File: src/rtl/deserializador_alineador.sv
// Serial-to-10-bit deserializer with K28.5 comma alignment and lock tracking.
// Define DESER_LOSS_CNT_EN to add the saturating lossCount[7:0] output.
module deserializador_alineador #(
  parameter logic [9:0] COMMA       = 10'h17C,
  parameter int         LOCK_COMMAS = 3,
  parameter int         LOSS_COUNT  = 4
) (
  input  logic       clkRx,
  input  logic       rstN,
  input  logic       dataSync,
  output logic [9:0] dataOut,
  output logic       validOut,
  output logic       isComma,
  output logic       locked
`ifdef DESER_LOSS_CNT_EN
  ,
  output logic [7:0] lossCount
`endif
);

  typedef enum logic [1:0] {
    ST_SEARCH = 2'd0,
    ST_CHECK  = 2'd1,
    ST_LOCKED = 2'd2
  } state_e;

  localparam logic [3:0] LOCK_TH = 4'(LOCK_COMMAS);
  localparam logic [3:0] LOSS_TH = 4'(LOSS_COUNT);

  state_e     state_q, state_d;
  logic [9:0] shift_q, shift_d;
  logic [3:0] phase_q, phase_d;
  logic [3:0] comma_cnt_q, comma_cnt_d;
  logic [3:0] err_cnt_q, err_cnt_d;
  logic [9:0] data_q, data_d;
  logic       valid_q, valid_d;
  logic       is_comma_q, is_comma_d;
  logic       locked_q, locked_d;

  logic       comma_hit_s;
  logic       boundary_s;
  logic [3:0] comma_inc_s;
  logic [3:0] err_inc_s;

  // Either running-disparity form of K28.5 marks a symbol boundary.
  function automatic logic is_comma_f(input logic [9:0] sym);
    return (sym == COMMA) || (sym == ~COMMA);
  endfunction

  always_comb begin
    comma_hit_s = is_comma_f(shift_q);
    boundary_s  = (phase_q == 4'd0) && (state_q != ST_SEARCH);
    shift_d     = {dataSync, shift_q[9:1]};
    comma_inc_s = (comma_cnt_q >= LOCK_TH) ? comma_cnt_q : comma_cnt_q + 4'd1;
    err_inc_s   = (err_cnt_q >= LOSS_TH) ? err_cnt_q : err_cnt_q + 4'd1;
  end

  always_ff @(posedge clkRx or negedge rstN) begin
    if (!rstN) begin
      state_q <= ST_SEARCH;
    end else begin
      state_q <= state_d;
    end
  end

  always_comb begin
    state_d     = state_q;
    comma_cnt_d = comma_cnt_q;
    err_cnt_d   = err_cnt_q;
    phase_d     = (phase_q >= 4'd9) ? 4'd0 : phase_q + 4'd1;
    case (state_q)
      ST_SEARCH: begin
        // The detect cycle acts as phase 0, so the next boundary is 10 cycles on.
        if (comma_hit_s) begin
          phase_d     = 4'd1;
          comma_cnt_d = 4'd1;
          state_d     = ST_CHECK;
        end else begin
          state_d = ST_SEARCH;
        end
      end
      ST_CHECK: begin
        if (boundary_s) begin
          if (comma_hit_s) begin
            comma_cnt_d = comma_inc_s;
            if (comma_inc_s >= LOCK_TH) begin
              state_d = ST_LOCKED;
            end else begin
              state_d = ST_CHECK;
            end
          end else begin
            comma_cnt_d = 4'd0;
            state_d     = ST_SEARCH;
          end
        end else begin
          state_d = ST_CHECK;
        end
      end
      ST_LOCKED: begin
        if (comma_hit_s && boundary_s) begin
          err_cnt_d = 4'd0;
        end else if (comma_hit_s) begin
          if (err_inc_s >= LOSS_TH) begin
            err_cnt_d   = 4'd0;
            comma_cnt_d = 4'd0;
            state_d     = ST_SEARCH;
          end else begin
            err_cnt_d = err_inc_s;
          end
        end else begin
          err_cnt_d = err_cnt_q;
        end
      end
      default: begin
        state_d     = ST_SEARCH;
        comma_cnt_d = 4'd0;
        err_cnt_d   = 4'd0;
      end
    endcase
  end

  always_comb begin
    data_d     = data_q;
    is_comma_d = is_comma_q;
    valid_d    = 1'b0;
    if ((state_q == ST_LOCKED) && boundary_s) begin
      data_d     = shift_q;
      is_comma_d = comma_hit_s;
      valid_d    = 1'b1;
    end else begin
      valid_d = 1'b0;
    end
    locked_d = (state_d == ST_LOCKED);
  end

  always_ff @(posedge clkRx or negedge rstN) begin
    if (!rstN) begin
      shift_q     <= 10'd0;
      phase_q     <= 4'd0;
      comma_cnt_q <= 4'd0;
      err_cnt_q   <= 4'd0;
      data_q      <= 10'd0;
      valid_q     <= 1'b0;
      is_comma_q  <= 1'b0;
      locked_q    <= 1'b0;
    end else begin
      shift_q     <= shift_d;
      phase_q     <= phase_d;
      comma_cnt_q <= comma_cnt_d;
      err_cnt_q   <= err_cnt_d;
      data_q      <= data_d;
      valid_q     <= valid_d;
      is_comma_q  <= is_comma_d;
      locked_q    <= locked_d;
    end
  end

  assign dataOut  = data_q;
  assign validOut = valid_q;
  assign isComma  = is_comma_q;
  assign locked   = locked_q;

`ifdef DESER_LOSS_CNT_EN
  logic [7:0] loss_cnt_q, loss_cnt_d;

  // Counts LOCKED->SEARCH drops; only rstN clears it.
  always_comb begin
    if ((state_q == ST_LOCKED) && (state_d == ST_SEARCH) && (loss_cnt_q != 8'hFF)) begin
      loss_cnt_d = loss_cnt_q + 8'd1;
    end else begin
      loss_cnt_d = loss_cnt_q;
    end
  end

  always_ff @(posedge clkRx or negedge rstN) begin
    if (!rstN) begin
      loss_cnt_q <= 8'd0;
    end else begin
      loss_cnt_q <= loss_cnt_d;
    end
  end

  assign lossCount = loss_cnt_q;
`endif

endmodule

File: config.mk
export PLATFORM = ihp-sg13g2
export DESIGN_NAME = deserializador_alineador
export DESIGN_NICKNAME = d
export VERILOG_FILES = /design/src/rtl/deserializador_alineador.sv
export SDC_FILE = /design/constraint.sdc
export NUM_CORES = 1
export LEC_CHECK = 0
export BUFFER_PORTS_ARGS = -buffer_cell sg13g2_buf_1
export CAP_MARGIN = 10
export CELL_PAD_IN_SITES_DETAIL_PLACEMENT = 0
export CELL_PAD_IN_SITES_GLOBAL_PLACEMENT = 1
export CORE_MARGIN = 17
export CORE_UTILIZATION = 50
export DETAILED_ROUTE_END_ITERATION = 10
export GPL_ROUTABILITY_DRIVEN = 0
export GPL_TIMING_DRIVEN = 1
export PLACE_DENSITY_LB_ADDON = 0.1
export REMOVE_ABC_BUFFERS = 1
export SYNTH_ARGS = -nofsm -noshare
export SYNTH_HDL_FRONTEND = slang
export SYNTH_SLANG_ARGS = --single-unit
File: constraint.sdc
create_clock -name clkRx -period 2.2 [get_ports clkRx]
set_input_delay 0 -clock clkRx [delete_from_list [all_inputs] [get_ports clkRx]]
set_output_delay 0 -clock clkRx [all_outputs]
set_load 0.05 [all_outputs]
# Word level (Yosys, flattened, before mapping)
# Index checks and enable logic that the tools add are counted.
[totals]
register_bits = 37
latch_bits = 0
ramBits = 0
rom_bits = 0
out_inout_bits = 13
elab_cells = 64
mem_count = 0
[op_classes]
add_sub_neg = 3
n_mul = 0
div = 0
n_lt_le_gt_ge = 5
n_eq_ne = 11
shifts = 0
mux = 25
bitwise = 1
n_reduce_logical = 10
[op_table]
columns = ["cell", "n"]
rows = [
  ["$mux 4", 14],
  ["$add 4x1->4 const B", 3],
  ["$mux 2", 6],
  ["$pmux 4 s3", 1],
  ["$eq 10x10->1 const B", 1],
  ["$eq 10x9->1 const B", 1],
  ["$ne 2x2->1 const B", 5],
  ["$ge 4x2->1 const B", 2],
  ["$ge 4x3->1 const B", 2],
  ["$pmux 4 s2", 1],
  ["$pmux 2 s3", 1],
  ["$reduce_and 5->1", 1],
  ["$eq 2x2->1 const B", 2],
  ["$ge 4x4->1 const B", 1],
  ["$logic_not 4->1", 1],
  ["$logic_and 1x1->1", 3],
  ["$ne 3x3->1 const B", 1],
  ["$eq 2x1->1 const B", 1],
  ["$logic_not 2->1", 1],
  ["$mux 1", 2],
  ["$reduce_and 2->1", 1],
  ["$reduce_bool 2->1", 1],
  ["$reduce_or 2->1", 1],
  ["$logic_or 1x1->1", 1],
  ["$not 1->1", 1],
]

# Depth between registers and ports, before layout
# Gate-level depths: netlist (run 1).
[depth]
ltp_word = 8
depth_mapped = 5
mapped_depth_nobuf = 5

# Worst setup path after synthesis (run 1)
# Ideal clock, no wire load.
[synth_timing]
path_type = "register to register"
startpoint = "register locked (netlist name)"
endpoint = "register data_q[8], in the netlist dataOut[8]"
setup_ns = 0.124
arrival_ns = 0.974
path_slack_ns = 1.101
stages_incl_launch_ff = 5
cell_sequence = "dfrbpq_1 -> nor2b_1 -> nand2_2 -> buf_2 -> mux2_2"
[synth_lines]
columns = ["item", "line", "rtl"]
rows = [
  ["end signal: assignment", "151", "data_q <= data_d;"],
  ["end: declaration", "35", "logic [9:0] data_q, data_d;"],
]

# Final worst setup path (run 1)
[layout_timing]
startpoint = "register phase_q[3]"
endpoint = "register data_q[8], in the netlist dataOut[8]"
[layout_via]
elab_chain_len = 3
[layout_rtl]
columns = ["item", "line", "rtl"]
rows = [
  ["start: declaration", "32", "logic [3:0] phase_q, phase_d;"],
  ["start signal: assignment", "148", "phase_q <= phase_d;"],
  ["$logic_not 4->1", "52", "boundary_s = (phase_q == 4'd0) && (state_q != ST_SEARCH);"],
  ["$logic_and 1x1->1", "52", ""],
  ["$logic_and 1x1->1", "126", "if ((state_q == ST_LOCKED) && boundary_s) begin"],
]
# No other way between the ends.
# A chain may end at the register's enable or synchronous reset.

==> results of run 1 <==
==> power by group through the flow <==
stage	Combinational (mW)	Sequential, mW	Clock, mW
after floorplan	0.0704	0.935	0
after global placement	0.0900	0.943	0
after detailed placement	0.0916	0.944	0
after CTS	0.0932	0.935	0.310
after global routing	0.105	0.941	0.337
final	0.0930	0.936	0.302
==> metal layers <==
layer	up-vias	share of wire (%)	global-route usage (%)
Metal5	-	0	0
Metal2	432	58	14.9
Metal3	12	41	7.42
Metal1	512	-	-
Metal4	0	1.2	0
==> synthesized netlist by cell type (all sizes together) (3+ instances only) <==
cell type	count	area share (%)
nand3	3	1.1
nor3	7	2.7
nand2b	4	1.4
nor4	4	2.5
o21ai	9	3.2
a21oi	4	1.4
dfrbpq	34	64
nand4	4	1.7
mux2	11	7.8
nor2	9	2.7
nand2	7	2.1
inv	6	1.3
nor2b	3	1.1
==> metrics by stage <==
stage               instances  setup slack, ns  total power [mW]  util [%]  hold slack, ns
floorplan                 117             1.11              1.01         -          0.0322
global placement          138             1.01              1.03      55.9          0.0846
detailed placement        138            0.977              1.04      55.9          0.0926
CTS                       154            0.971              1.34      59.5           0.121
global route              154            0.876              1.38      59.5           0.124
finish                    154            0.989              1.33      59.5           0.126
==> placed cells by master (no fill, tap or decap), drive strengths merged <==
| cell | count |
|---|---|
| xnor2 | 2 |
| dfrbpq | 34 |
| o21ai | 9 |
| and4 | 2 |
| nand2 | 7 |
| or4 | 2 |
| or2 | 1 |
| a21oi | 4 |
| inv | 12 |
| nor2b | 3 |
| buf | 30 |
| a21o | 1 |
| nor2 | 9 |
| a22oi | 2 |
| nor3 | 7 |
| dlygate4sd3 | 1 |
| and2 | 2 |
| nor4 | 4 |
| mux2 | 11 |
| nand2b | 4 |
| nand3 | 3 |
| nand4 | 4 |
==> cell families after synthesis <==
family	share of synthesized area, %
muxes	7.78
AOI/OAI and AO/OA	5.88
and+or+nand+nor	18.6
xor gates and xnor gates	1.12
DFF	64.3
buffers and inverters	2.24
==> final cells by class <==
class                           instances  share of cell area, %
Clock inverter                          6                   1.13
Inverter                                6                   1.19
Clock buffer                            9                   4.51
Multi-Input combinational cell         77                   29.9
Timing Repair Buffer                   22                   5.82
Sequential cell                        34                   57.5
==> registers in the layout, indices dropped and copies added (netlist names) <==
register     count
isComma          1
comma_cnt_q      4
dataOut         10
locked           1
validOut         1
err_cnt_q        2
phase_q          4
state_q          1
shift_q         10
==> repair_timing <==
action / 4_1_cts / 5_1_grt
hold buffers: 1 / 0
hold endpoints to repair: 1 / 0
setup endpoints to repair: 0 / 0
==> worst max-delay path, stage by stage (launching register included) <==
cell and delay [ns]:
dfrbpq_1 0.23, nor4_2 0.27, nand2_2 0.20, buf_1 0.21, mux2_2 0.18
==> path summary, 6_finish.rpt <==
| kind | from | endpoint | slack, ns | cells after the start |
|---|---|---|---|---|
| min in group clkRx | dataSync | shift_q[9]$_DFF_PN0_ | 0.24 | 2 |
| setup / recovery | phase_q[3]$_DFF_PN0_ | dataOut[8]$_DFFE_PN0P_ | 0.99 | 4 |
| setup reg to reg | phase_q[3]$_DFF_PN0_ | dataOut[8]$_DFFE_PN0P_ | 0.99 | 4 |
| hold / removal | rstN | state_q[0]$_DFF_PN0_ | 0.13 | 1 |
| hold reg to reg | shift_q[1]$_DFF_PN0_ | shift_q[0]$_DFF_PN0_ | 0.24 | 0 |
| max in group asynchronous | rstN | dataOut[6]$_DFFE_PN0P_ | 1.56 | 3 |
==> flow_metrics.tcl, run 1 <==
set metrics [dict create \
    status "complete, no violations" \
    fillers 251 \
    combinationalPowerShare_pct 7.0 \
    cts_tree "done" \
    intPower_mw 1.10 \
    drc 0 \
    clkPwrFrac_pct 22.7 \
    rsz0062_at_grt "no" \
    setup.worst_path.start_class "flop" \
    min_period_over_period_pct 55.0 \
    critPathRequiredTime_ns 2.30 \
    cts_htree_levels 3 \
    layout-area-overhead-vs-synth_pct 11.9 \
    grt_usage_pct 5.35 \
    finalSetupTns_ns 0 \
    cts-root-buf "buf_4" \
    maxCapViolCount 0 \
    ys_seq_elements 34 \
    path_max_fanout 7 \
    dpl_cell_area_mm2 0.00272 \
    antenna_found_initial 0 \
    tritoncts.num_buffers 9 \
    num_tap_cells 0 \
    clkSinkCount 34 \
    drt_iter0_markers 34 \
    cts_setup_buffers 0 \
    drv_fanout 0 \
    routedWlPerCell_um 24.7 \
    yosysSeqAreaShare_pct 64.3 \
    clk_latency_ns 0.22 \
    clk_pin_slew_worst_paths_ns 0.04 \
    dr_total_vias 956 \
    routed-wl-metal4_um 44 \
    swShare_pct 17.7 \
    grt_pass1_vias 1031 \
    portBuffers 15 \
    dieHeight_um 106 \
    metal3_length_mm 1.56 \
    rows 18 \
    core_region_area_mm2 0.00487 \
    fmax_mhz 826 \
    setup_viol 0 \
    hold_class "in2async" \
    grt_pass1_wl_mm 6.26 \
    vdd_ir_drop_max_uv 2200 \
    worstSetupEndpointType "flop" \
    antenna_cells 0 \
    drv_slew 0 \
    seq_area_mm2 0.00167 \
    worst_pin_slew_ns 0.247 \
    finalWirelength_mm 3.80 \
    vias_per_cell 6.21 \
    syn-cell-area_mm2 0.00259 \
    place_hpwl_mm 2.72 \
    fin_nets 153 \
    die_w_um 106 \
    grt_max_degree 9 \
    dieArea_mm2 0.0112 \
    p_seq_share_pct 70.4 \
    postLayoutCellArea_mm2 0.00290 \
    synth_ff_type "dfrbpq_1" \
    fin_crit_ns 1.21 \
    multi_input_area_um2 865 \
    postCtsResizedCells 0 \
    yosysWarnings 1 \
    p_leak_nw 138 \
    drt_pass1_iterations 4 \
    wl_metal2_mm 2.20 \
    synth_cell_types 29 \
    grt_overflow 0 \
    arrival_ns 1.31 \
    critPathKind "reg2reg" \
    clockBufferDepth 2 \
    finalHoldViolations 0 \
    netlist_instances 119 \
    max_slew_margin_pct 90.2 \
    ant_nets 0 \
    power_switching_mw 0.235 \
    start_util_pct 53.2 \
    io_pins 16 \
    p_per_area_mw_per_mm2 459 \
    final_layout_size_suffix_gt1_share_pct 11.7 \
    skew_ns 0.00415 \
    synth_area_per_cell_um2 21.8 \
]
Note: power is estimated with default switching activity, not from simulation.
==> inputs of run 2 (changes only) <==
--- a/config.mk
+++ b/config.mk
@@ -9,8 +9,9 @@
 export CAP_MARGIN = 10
 export CELL_PAD_IN_SITES_DETAIL_PLACEMENT = 0
 export CELL_PAD_IN_SITES_GLOBAL_PLACEMENT = 1
+export CORE_ASPECT_RATIO = 1.4
 export CORE_MARGIN = 17
-export CORE_UTILIZATION = 50
+export CORE_UTILIZATION = 47
 export DETAILED_ROUTE_END_ITERATION = 10
 export GPL_ROUTABILITY_DRIVEN = 0
 export GPL_TIMING_DRIVEN = 1
==> constraint.sdc (replaced) <==
create_clock -name clkRx -period 1.2 [get_ports clkRx]
set_input_delay 0 -clock clkRx [delete_from_list [all_inputs] [get_ports clkRx]]
set_output_delay 0 -clock clkRx [all_outputs]
set_load 0.05 [all_outputs]
==> run 2 against run 1 <==
Effect of this change:
- first-iteration DRC count increased by 53%
- utilization shrank 2.3 points
- critical path depth grew 1
- non-clock buffer count up 7
- hold slack lost 0.053 ns
- global-route usage is 0.21 points lower
- combinational power is 100% higher
- via count increased by 6.8%
- clock power rose by 88%
- critical endpoint is now comma_cnt_q[1]$_DFFE_PN0P_
- largest cell class unchanged
- largest power group unchanged
==> flow_metrics.tcl, run 2 (same netlist as run 1, synthesis figures left out) <==
set metrics [dict create \
    status "complete, no violations" \
    grt_max_degree 9 \
    crit_start "shift_q[4]$_DFF_PN0_" \
    setup_viol 0 \
    arrival_ns 1.20 \
    place_hpwl_mm 2.80 \
    rr_endpoint "comma_cnt_q[1]$_DFFE_PN0P_" \
    dieArea_mm2 0.0118 \
    drt_iter0_markers 52 \
    core_region_area_mm2 0.00519 \
    rows 22 \
    num_tap_cells 0 \
    finalWirelength_mm 3.85 \
    dp_cells 142 \
    path_max_fanout 5 \
    final_common_cell "dfrbpq_1" \
    drv_slew 0 \
    cts_htree_levels 3 \
    clk_latency_ns 0.22 \
    path_cells "and4_2 > and4_2 > or2_2 > nand3_1 > o21ai_1" \
    p_leak_nw 152 \
    routed-wl-metal4_um 61 \
    fmax_mhz 905 \
    p_per_area_mw_per_mm2 834 \
    hold_class "in2async" \
    metal3_length_mm 1.67 \
    grt_overflow 0 \
    fin_crit_ns 1.10 \
    drv_fanout 0 \
    antenna_found_initial 0 \
    timing.critical_path.mode_cell "and4_2" \
    grt_usage_pct 5.14 \
    ff2ff_path_depth 5 \
    dieHeight_um 122 \
    cts-root-buf "buf_4" \
    intPower_mw 2.02 \
    max_slew_margin_pct 90.8 \
    setup.worst_path.start_class "flop" \
    fin_nets 160 \
    crit_path_max_incr_delay_ns 0.21 \
    routedWlPerCell_um 23.9 \
    wl_metal2_mm 2.12 \
    dr_total_vias 1021 \
    worstSetupEndpointType "flop" \
    portBuffers 15 \
    drt_pass1_iterations 4 \
    drc 0 \
    layout_common_cells "dfrbpq_1 (27), buf_1 (25), inv_1 (11)" \
    worstReg2RegStart "shift_q[4]$_DFF_PN0_" \
    dpl_cell_area_mm2 0.00275 \
    swShare_pct 18.3 \
    antenna_cells 0 \
    min_period_over_period_pct 92.1 \
    rrSetupSlack_ns 0.1 \
    ant_nets 0 \
    layout-area-overhead-vs-synth_pct 14.6 \
    tritoncts.num_buffers 9 \
    combinationalPowerShare_pct 7.6 \
    slowest_stage "dfrbpq_1" \
    grt_pass1_wl_mm 6.32 \
    rsz0062_at_grt "yes" \
    clockBufferDepth 2 \
    p_seq_share_pct 69.5 \
    clkPwrFrac_pct 22.9 \
    endpoint "comma_cnt_q[1]$_DFFE_PN0P_" \
    final_cell_count_no_fill 161 \
    power_switching_mw 0.454 \
    whs_ns 0.0730 \
    finalHoldViolations 0 \
    postLayoutCellArea_mm2 0.00297 \
    io_pins 16 \
    vdd_ir_drop_max_uv 7280 \
    start_util_pct 49.9 \
    clkSinkCount 34 \
    maxCapViolCount 0 \
    worst_pin_slew_ns 0.231 \
    final_layout_size_suffix_gt1_share_pct 18.0 \
    cts_tree "done" \
    vias_per_cell 6.34 \
    die_w_um 96.7 \
    critPathKind "reg2reg" \
    skew_ns 0.00490 \
    grt_pass1_vias 1036 \
    clk_pin_slew_worst_paths_ns 0.04 \
    critPathRequiredTime_ns 1.30 \
    finalSetupTns_ns 0 \
]
run 2: cell count changes in the layout (fill, tap and decap cells not counted):
cell / before / now
buf_1: 21 / 25
and4_1: 1 / 0
dfrbpq_2: 0 / 7
buf_2: 0 / 3
and4_2: 1 / 2
dfrbpq_1: 34 / 27
run 2: worst min path at each step:
stage	startpoint	endpoint	slack, ns	depth (start not counted)
3_3_place_gp	dataSync	shift_q[9]$_DFF_PN0_	0.08	1
6_report	rstN	validOut$_DFF_PN0_	0.07	1
2_1_floorplan	dataSync	shift_q[9]$_DFF_PN0_	0.03	0
4_1_cts	rstN	validOut$_DFF_PN0_	0.07	1
5_1_grt	rstN	validOut$_DFF_PN0_	0.07	1
3_5_place_dp	dataSync	shift_q[9]$_DFF_PN0_	0.11	1
run 2: cell type report:
cell class,count,area [um^2]
fill,286,2220
sequential,34,1680
multi-input combinational,77,867
timing repair buffer,29,225
clock buffer,9,131
inverter,6,34.5
clock inverter,6,32.7
run 2: critical path: cells and delay by family (launching register included):
family | cells | cell delay [ns]
AOI/OAI and AO/OA | 1 | 0.11
DFF | 1 | 0.21
and+or+nand+nor | 4 | 0.65
run 2: per-layer routing:
layer	share of wire [%]	track usage, %
Metal2	55	14.2
Metal5	0	0
Metal3	43	7.36
Metal4	1.6	0
run 2: timing repair:
item,4_1_cts,5_1_grt
hold buffers,1,0
endpoints found under the hold margin,1,0
setup buffers,0,3
setup endpoints to repair,0,5
resized for setup,0,8
run 2: metrics by stage:
stage	utilization, %	total power, mW	setup WS (ns)
4_1_cts	56.5	2.48	0.0452
5_1_grt	57.2	2.57	-0.0106
2_1_floorplan	-	1.84	0.109
3_3_place_gp	53.0	1.90	0.0976
6_report	57.2	2.48	0.0953
3_5_place_dp	53.0	1.91	0.0527
run 2: power groups by stage:
stage / Combinational [mW] / Clock (mW) / Sequential, mW
CTS: 0.185 / 0.578 / 1.71
global route: 0.211 / 0.633 / 1.73
detailed placement: 0.181 / 0 / 1.73
finish: 0.188 / 0.567 / 1.72
global placement: 0.174 / 0 / 1.73
floorplan: 0.129 / 0 / 1.71
==> inputs of run 3 (changes only) <==
--- a/config.mk
+++ b/config.mk
@@ -5,13 +5,13 @@
 export SDC_FILE = /design/constraint.sdc
 export NUM_CORES = 1
 export LEC_CHECK = 0
+export ABC_AREA = 1
 export BUFFER_PORTS_ARGS = -buffer_cell sg13g2_buf_1
 export CAP_MARGIN = 10
 export CELL_PAD_IN_SITES_DETAIL_PLACEMENT = 0
 export CELL_PAD_IN_SITES_GLOBAL_PLACEMENT = 1
 export CORE_ASPECT_RATIO = 1.4
-export CORE_MARGIN = 17
-export CORE_UTILIZATION = 47
+export CORE_UTILIZATION = 46
 export DETAILED_ROUTE_END_ITERATION = 10
 export GPL_ROUTABILITY_DRIVEN = 0
 export GPL_TIMING_DRIVEN = 1
==> run 3 against run 2 <==
Effect of this change:
- synthesized cell count is 29% higher
- hold slack worse by 0.052 ns
- area after synthesis is 6.6% higher
- largest cell class unchanged
==> flow_metrics.tcl, run 3 <==
set metrics [dict create \
    critPathRequiredTime_ns 1.30 \
    clkSinkCount 34 \
    dieArea_mm2 0.0127 \
    ys_top_cells_by_area "dfrbpq_1 (60%), nand2_1 (7.4%), nor2_1 (5.0%), mux2_2 (4.3%), a21oi_1 (3.9%)" \
    p_per_area_mw_per_mm2 809 \
    p_leak_nw 171 \
    cts_htree_levels 3 \
    fmax_mhz 955 \
    setup.worst_path.start_class "flop" \
    path_max_fanout 7 \
    antenna_cells 0 \
    drt_iter0_markers 34 \
    grt_max_degree 9 \
    antenna_found_initial 0 \
    fin_crit_ns 1.05 \
    arrival_ns 1.14 \
    ys_seq_elements 34 \
    rows 23 \
    grt_usage_pct 5.30 \
    dp_cells 175 \
    topRoutingLayerUsed "Metal4" \
    core_region_area_mm2 0.00563 \
    maxCapViolCount 0 \
    yosysWarnings 1 \
    wl_metal2_mm 2.50 \
    worstSetupEndpointType "flop" \
    start_util_pct 49.0 \
    rsz0062_at_grt "no" \
    slowest_stage "dfrbpq_1" \
    rr_endpoint "dataOut[0]$_DFFE_PN0P_" \
    worst_pin_slew_ns 0.239 \
    dp_slack_ns 0.101 \
    setup_viol 0 \
    clockBufferDepth 2 \
    worst-path-buf-inv 2 \
    power_mw 2.46 \
    finalWirelength_mm 4.15 \
    synthTopCellsByCount "dfrbpq_1 (34), nand2_1 (28), nor2_1 (19)" \
    path_delay_family "simple AND/OR/NAND/NOR gates" \
    worstReg2RegStart "phase_q[1]$_DFF_PN0_" \
    synth_area_per_cell_um2 17.9 \
    crit_path_max_incr_delay_ns 0.18 \
    metal3_length_mm 1.59 \
    drt_pass1_iterations 4 \
    layout_common_cells "dfrbpq_1 (34), nand2_1 (28), inv_1 (22)" \
    skew_ns 0.00278 \
    critPathKind "reg2reg" \
    max_slew_margin_pct 90.5 \
    yosysSeqAreaShare_pct 60.4 \
    syn-cell-area_mm2 0.00276 \
    drv_fanout 0 \
    routedWlPerCell_um 21.7 \
    final_common_cell "dfrbpq_1" \
    min_period_over_period_pct 87.3 \
    vias_per_cell 5.55 \
    layout-area-overhead-vs-synth_pct 10.4 \
    netlist_instances 154 \
    grt_pass1_vias 1149 \
    synth_ff_type "dfrbpq_1" \
    clk_latency_ns 0.22 \
    status "complete, no violations" \
    num_tap_cells 0 \
    synth_top_area_cell "dfrbpq_1" \
    drv_slew 0 \
    portBuffers 15 \
    fin_nets 190 \
    path_cells "nand2b_2 > nor2_2 > nand2_2 > nor2_2 > buf_2 > buf_1 > nor2_1 > a21oi_1" \
    routed-wl-metal4_um 58 \
    io_pins 16 \
    die_w_um 100 \
    final_layout_size_suffix_gt1_share_pct 15.2 \
    finalSetupTns_ns 0 \
    rrSetupSlack_ns 0.15 \
    tritoncts.num_buffers 9 \
    clk_pin_slew_worst_paths_ns 0.04 \
    grt_pass1_wl_mm 7.01 \
    cts_tree "done" \
    cts-root-buf "buf_4" \
    final_cell_count_no_fill 191 \
    timing.critical_path.mode_cell "nor2_2" \
    cts_setup_buffers 0 \
    vdd_ir_drop_max_uv 8510 \
    dr_total_vias 1061 \
    hold_class "in2async" \
    ff2ff_path_depth 8 \
    grt_overflow 0 \
    dieHeight_um 127 \
    synth_cell_types 20 \
    finalHoldViolations 0 \
    drc 0 \
    synth_top_area_share_pct 60.4 \
    ant_nets 0 \
    place_hpwl_mm 3.11 \
    whs_ns 0.0211 \
    setup_slack_ns 0.153 \
    synth.most_common_cell "dfrbpq_1" \
]
## run 3: cell types whose count changed after synthesis, sizes merged, moves of 3 or more
cell,before,now
nand3,3,6
nand2b,4,7
nand2,7,32
a21oi,4,12
nor2,9,25
nor4,4,0
o21ai,9,4
nand4,4,1
inv,6,17
mux2,11,7
## run 3: logic make-up (layout without fill, tap and decap cells)
family	Yosys count	count (layout)	share of synthesized area [%]
and+or+nand+nor	78	78	23.5
DFF	34	34	60.4
muxes	7	7	5.00
AOI/OAI and AO/OA	16	16	5.26
buffers and inverters	19	56	5.92
## run 3: where the power goes
part | internal (mW) | switching, mW
clock network | 0.289 | 0.269
logic | 0.0852 | 0.130
registers | 1.65 | 0.0443
total | 2.02 | 0.443
## run 3: per-layer routing
metal	up-vias	track usage [%]
Metal4	0	0
Metal2	461	14.6
Metal1	587	-
Metal3	13	7.29
Metal5	-	0
## run 3: through the flow
| step | cell area (um^2) | utilization, % |
|---|---|---|
| floorplan | 2690 | - |
| global placement | 2860 | 50.9 |
| detailed placement | 2860 | 50.9 |
| CTS | 3040 | 54.0 |
| global route | 3050 | 54.1 |
| finish | 3050 | 54.1 |
## run 3: how the worst max path moves through the flow
stage / end / slack, ns / cells after the start / from
floorplan: comma_cnt_q[1]$_DFFE_PN0P_ / 0.11 / 6 / locked$_DFF_PN0_
global placement: dataOut[9]$_DFFE_PN0P_ / 0.14 / 8 / phase_q[1]$_DFF_PN0_
detailed placement: dataOut[0]$_DFFE_PN0P_ / 0.10 / 8 / phase_q[1]$_DFF_PN0_
CTS: dataOut[0]$_DFFE_PN0P_ / 0.09 / 8 / phase_q[1]$_DFF_PN0_
global route: comma_cnt_q[2]$_DFFE_PN0P_ / 0.05 / 10 / shift_q[9]$_DFF_PN0_
finish: dataOut[0]$_DFFE_PN0P_ / 0.15 / 8 / phase_q[1]$_DFF_PN0_
## run 3: final cells by class
| class | count | area [um^2] |
|---|---|---|
| fill | 333 | 2590 |
| sequential | 34 | 1670 |
| multi-input combinational | 101 | 931 |
| inverter | 17 | 94.3 |
| clock inverter | 6 | 32.7 |
| timing repair buffer | 24 | 192 |
| clock buffer | 9 | 131 |
## run 3: what timing repair did
action / 4_1_cts / 5_1_grt
endpoints found under the setup margin: 0 / 2
gates resized for setup: 0 / 1
hold buffers: 1 / 0
hold endpoints to repair: 1 / 0
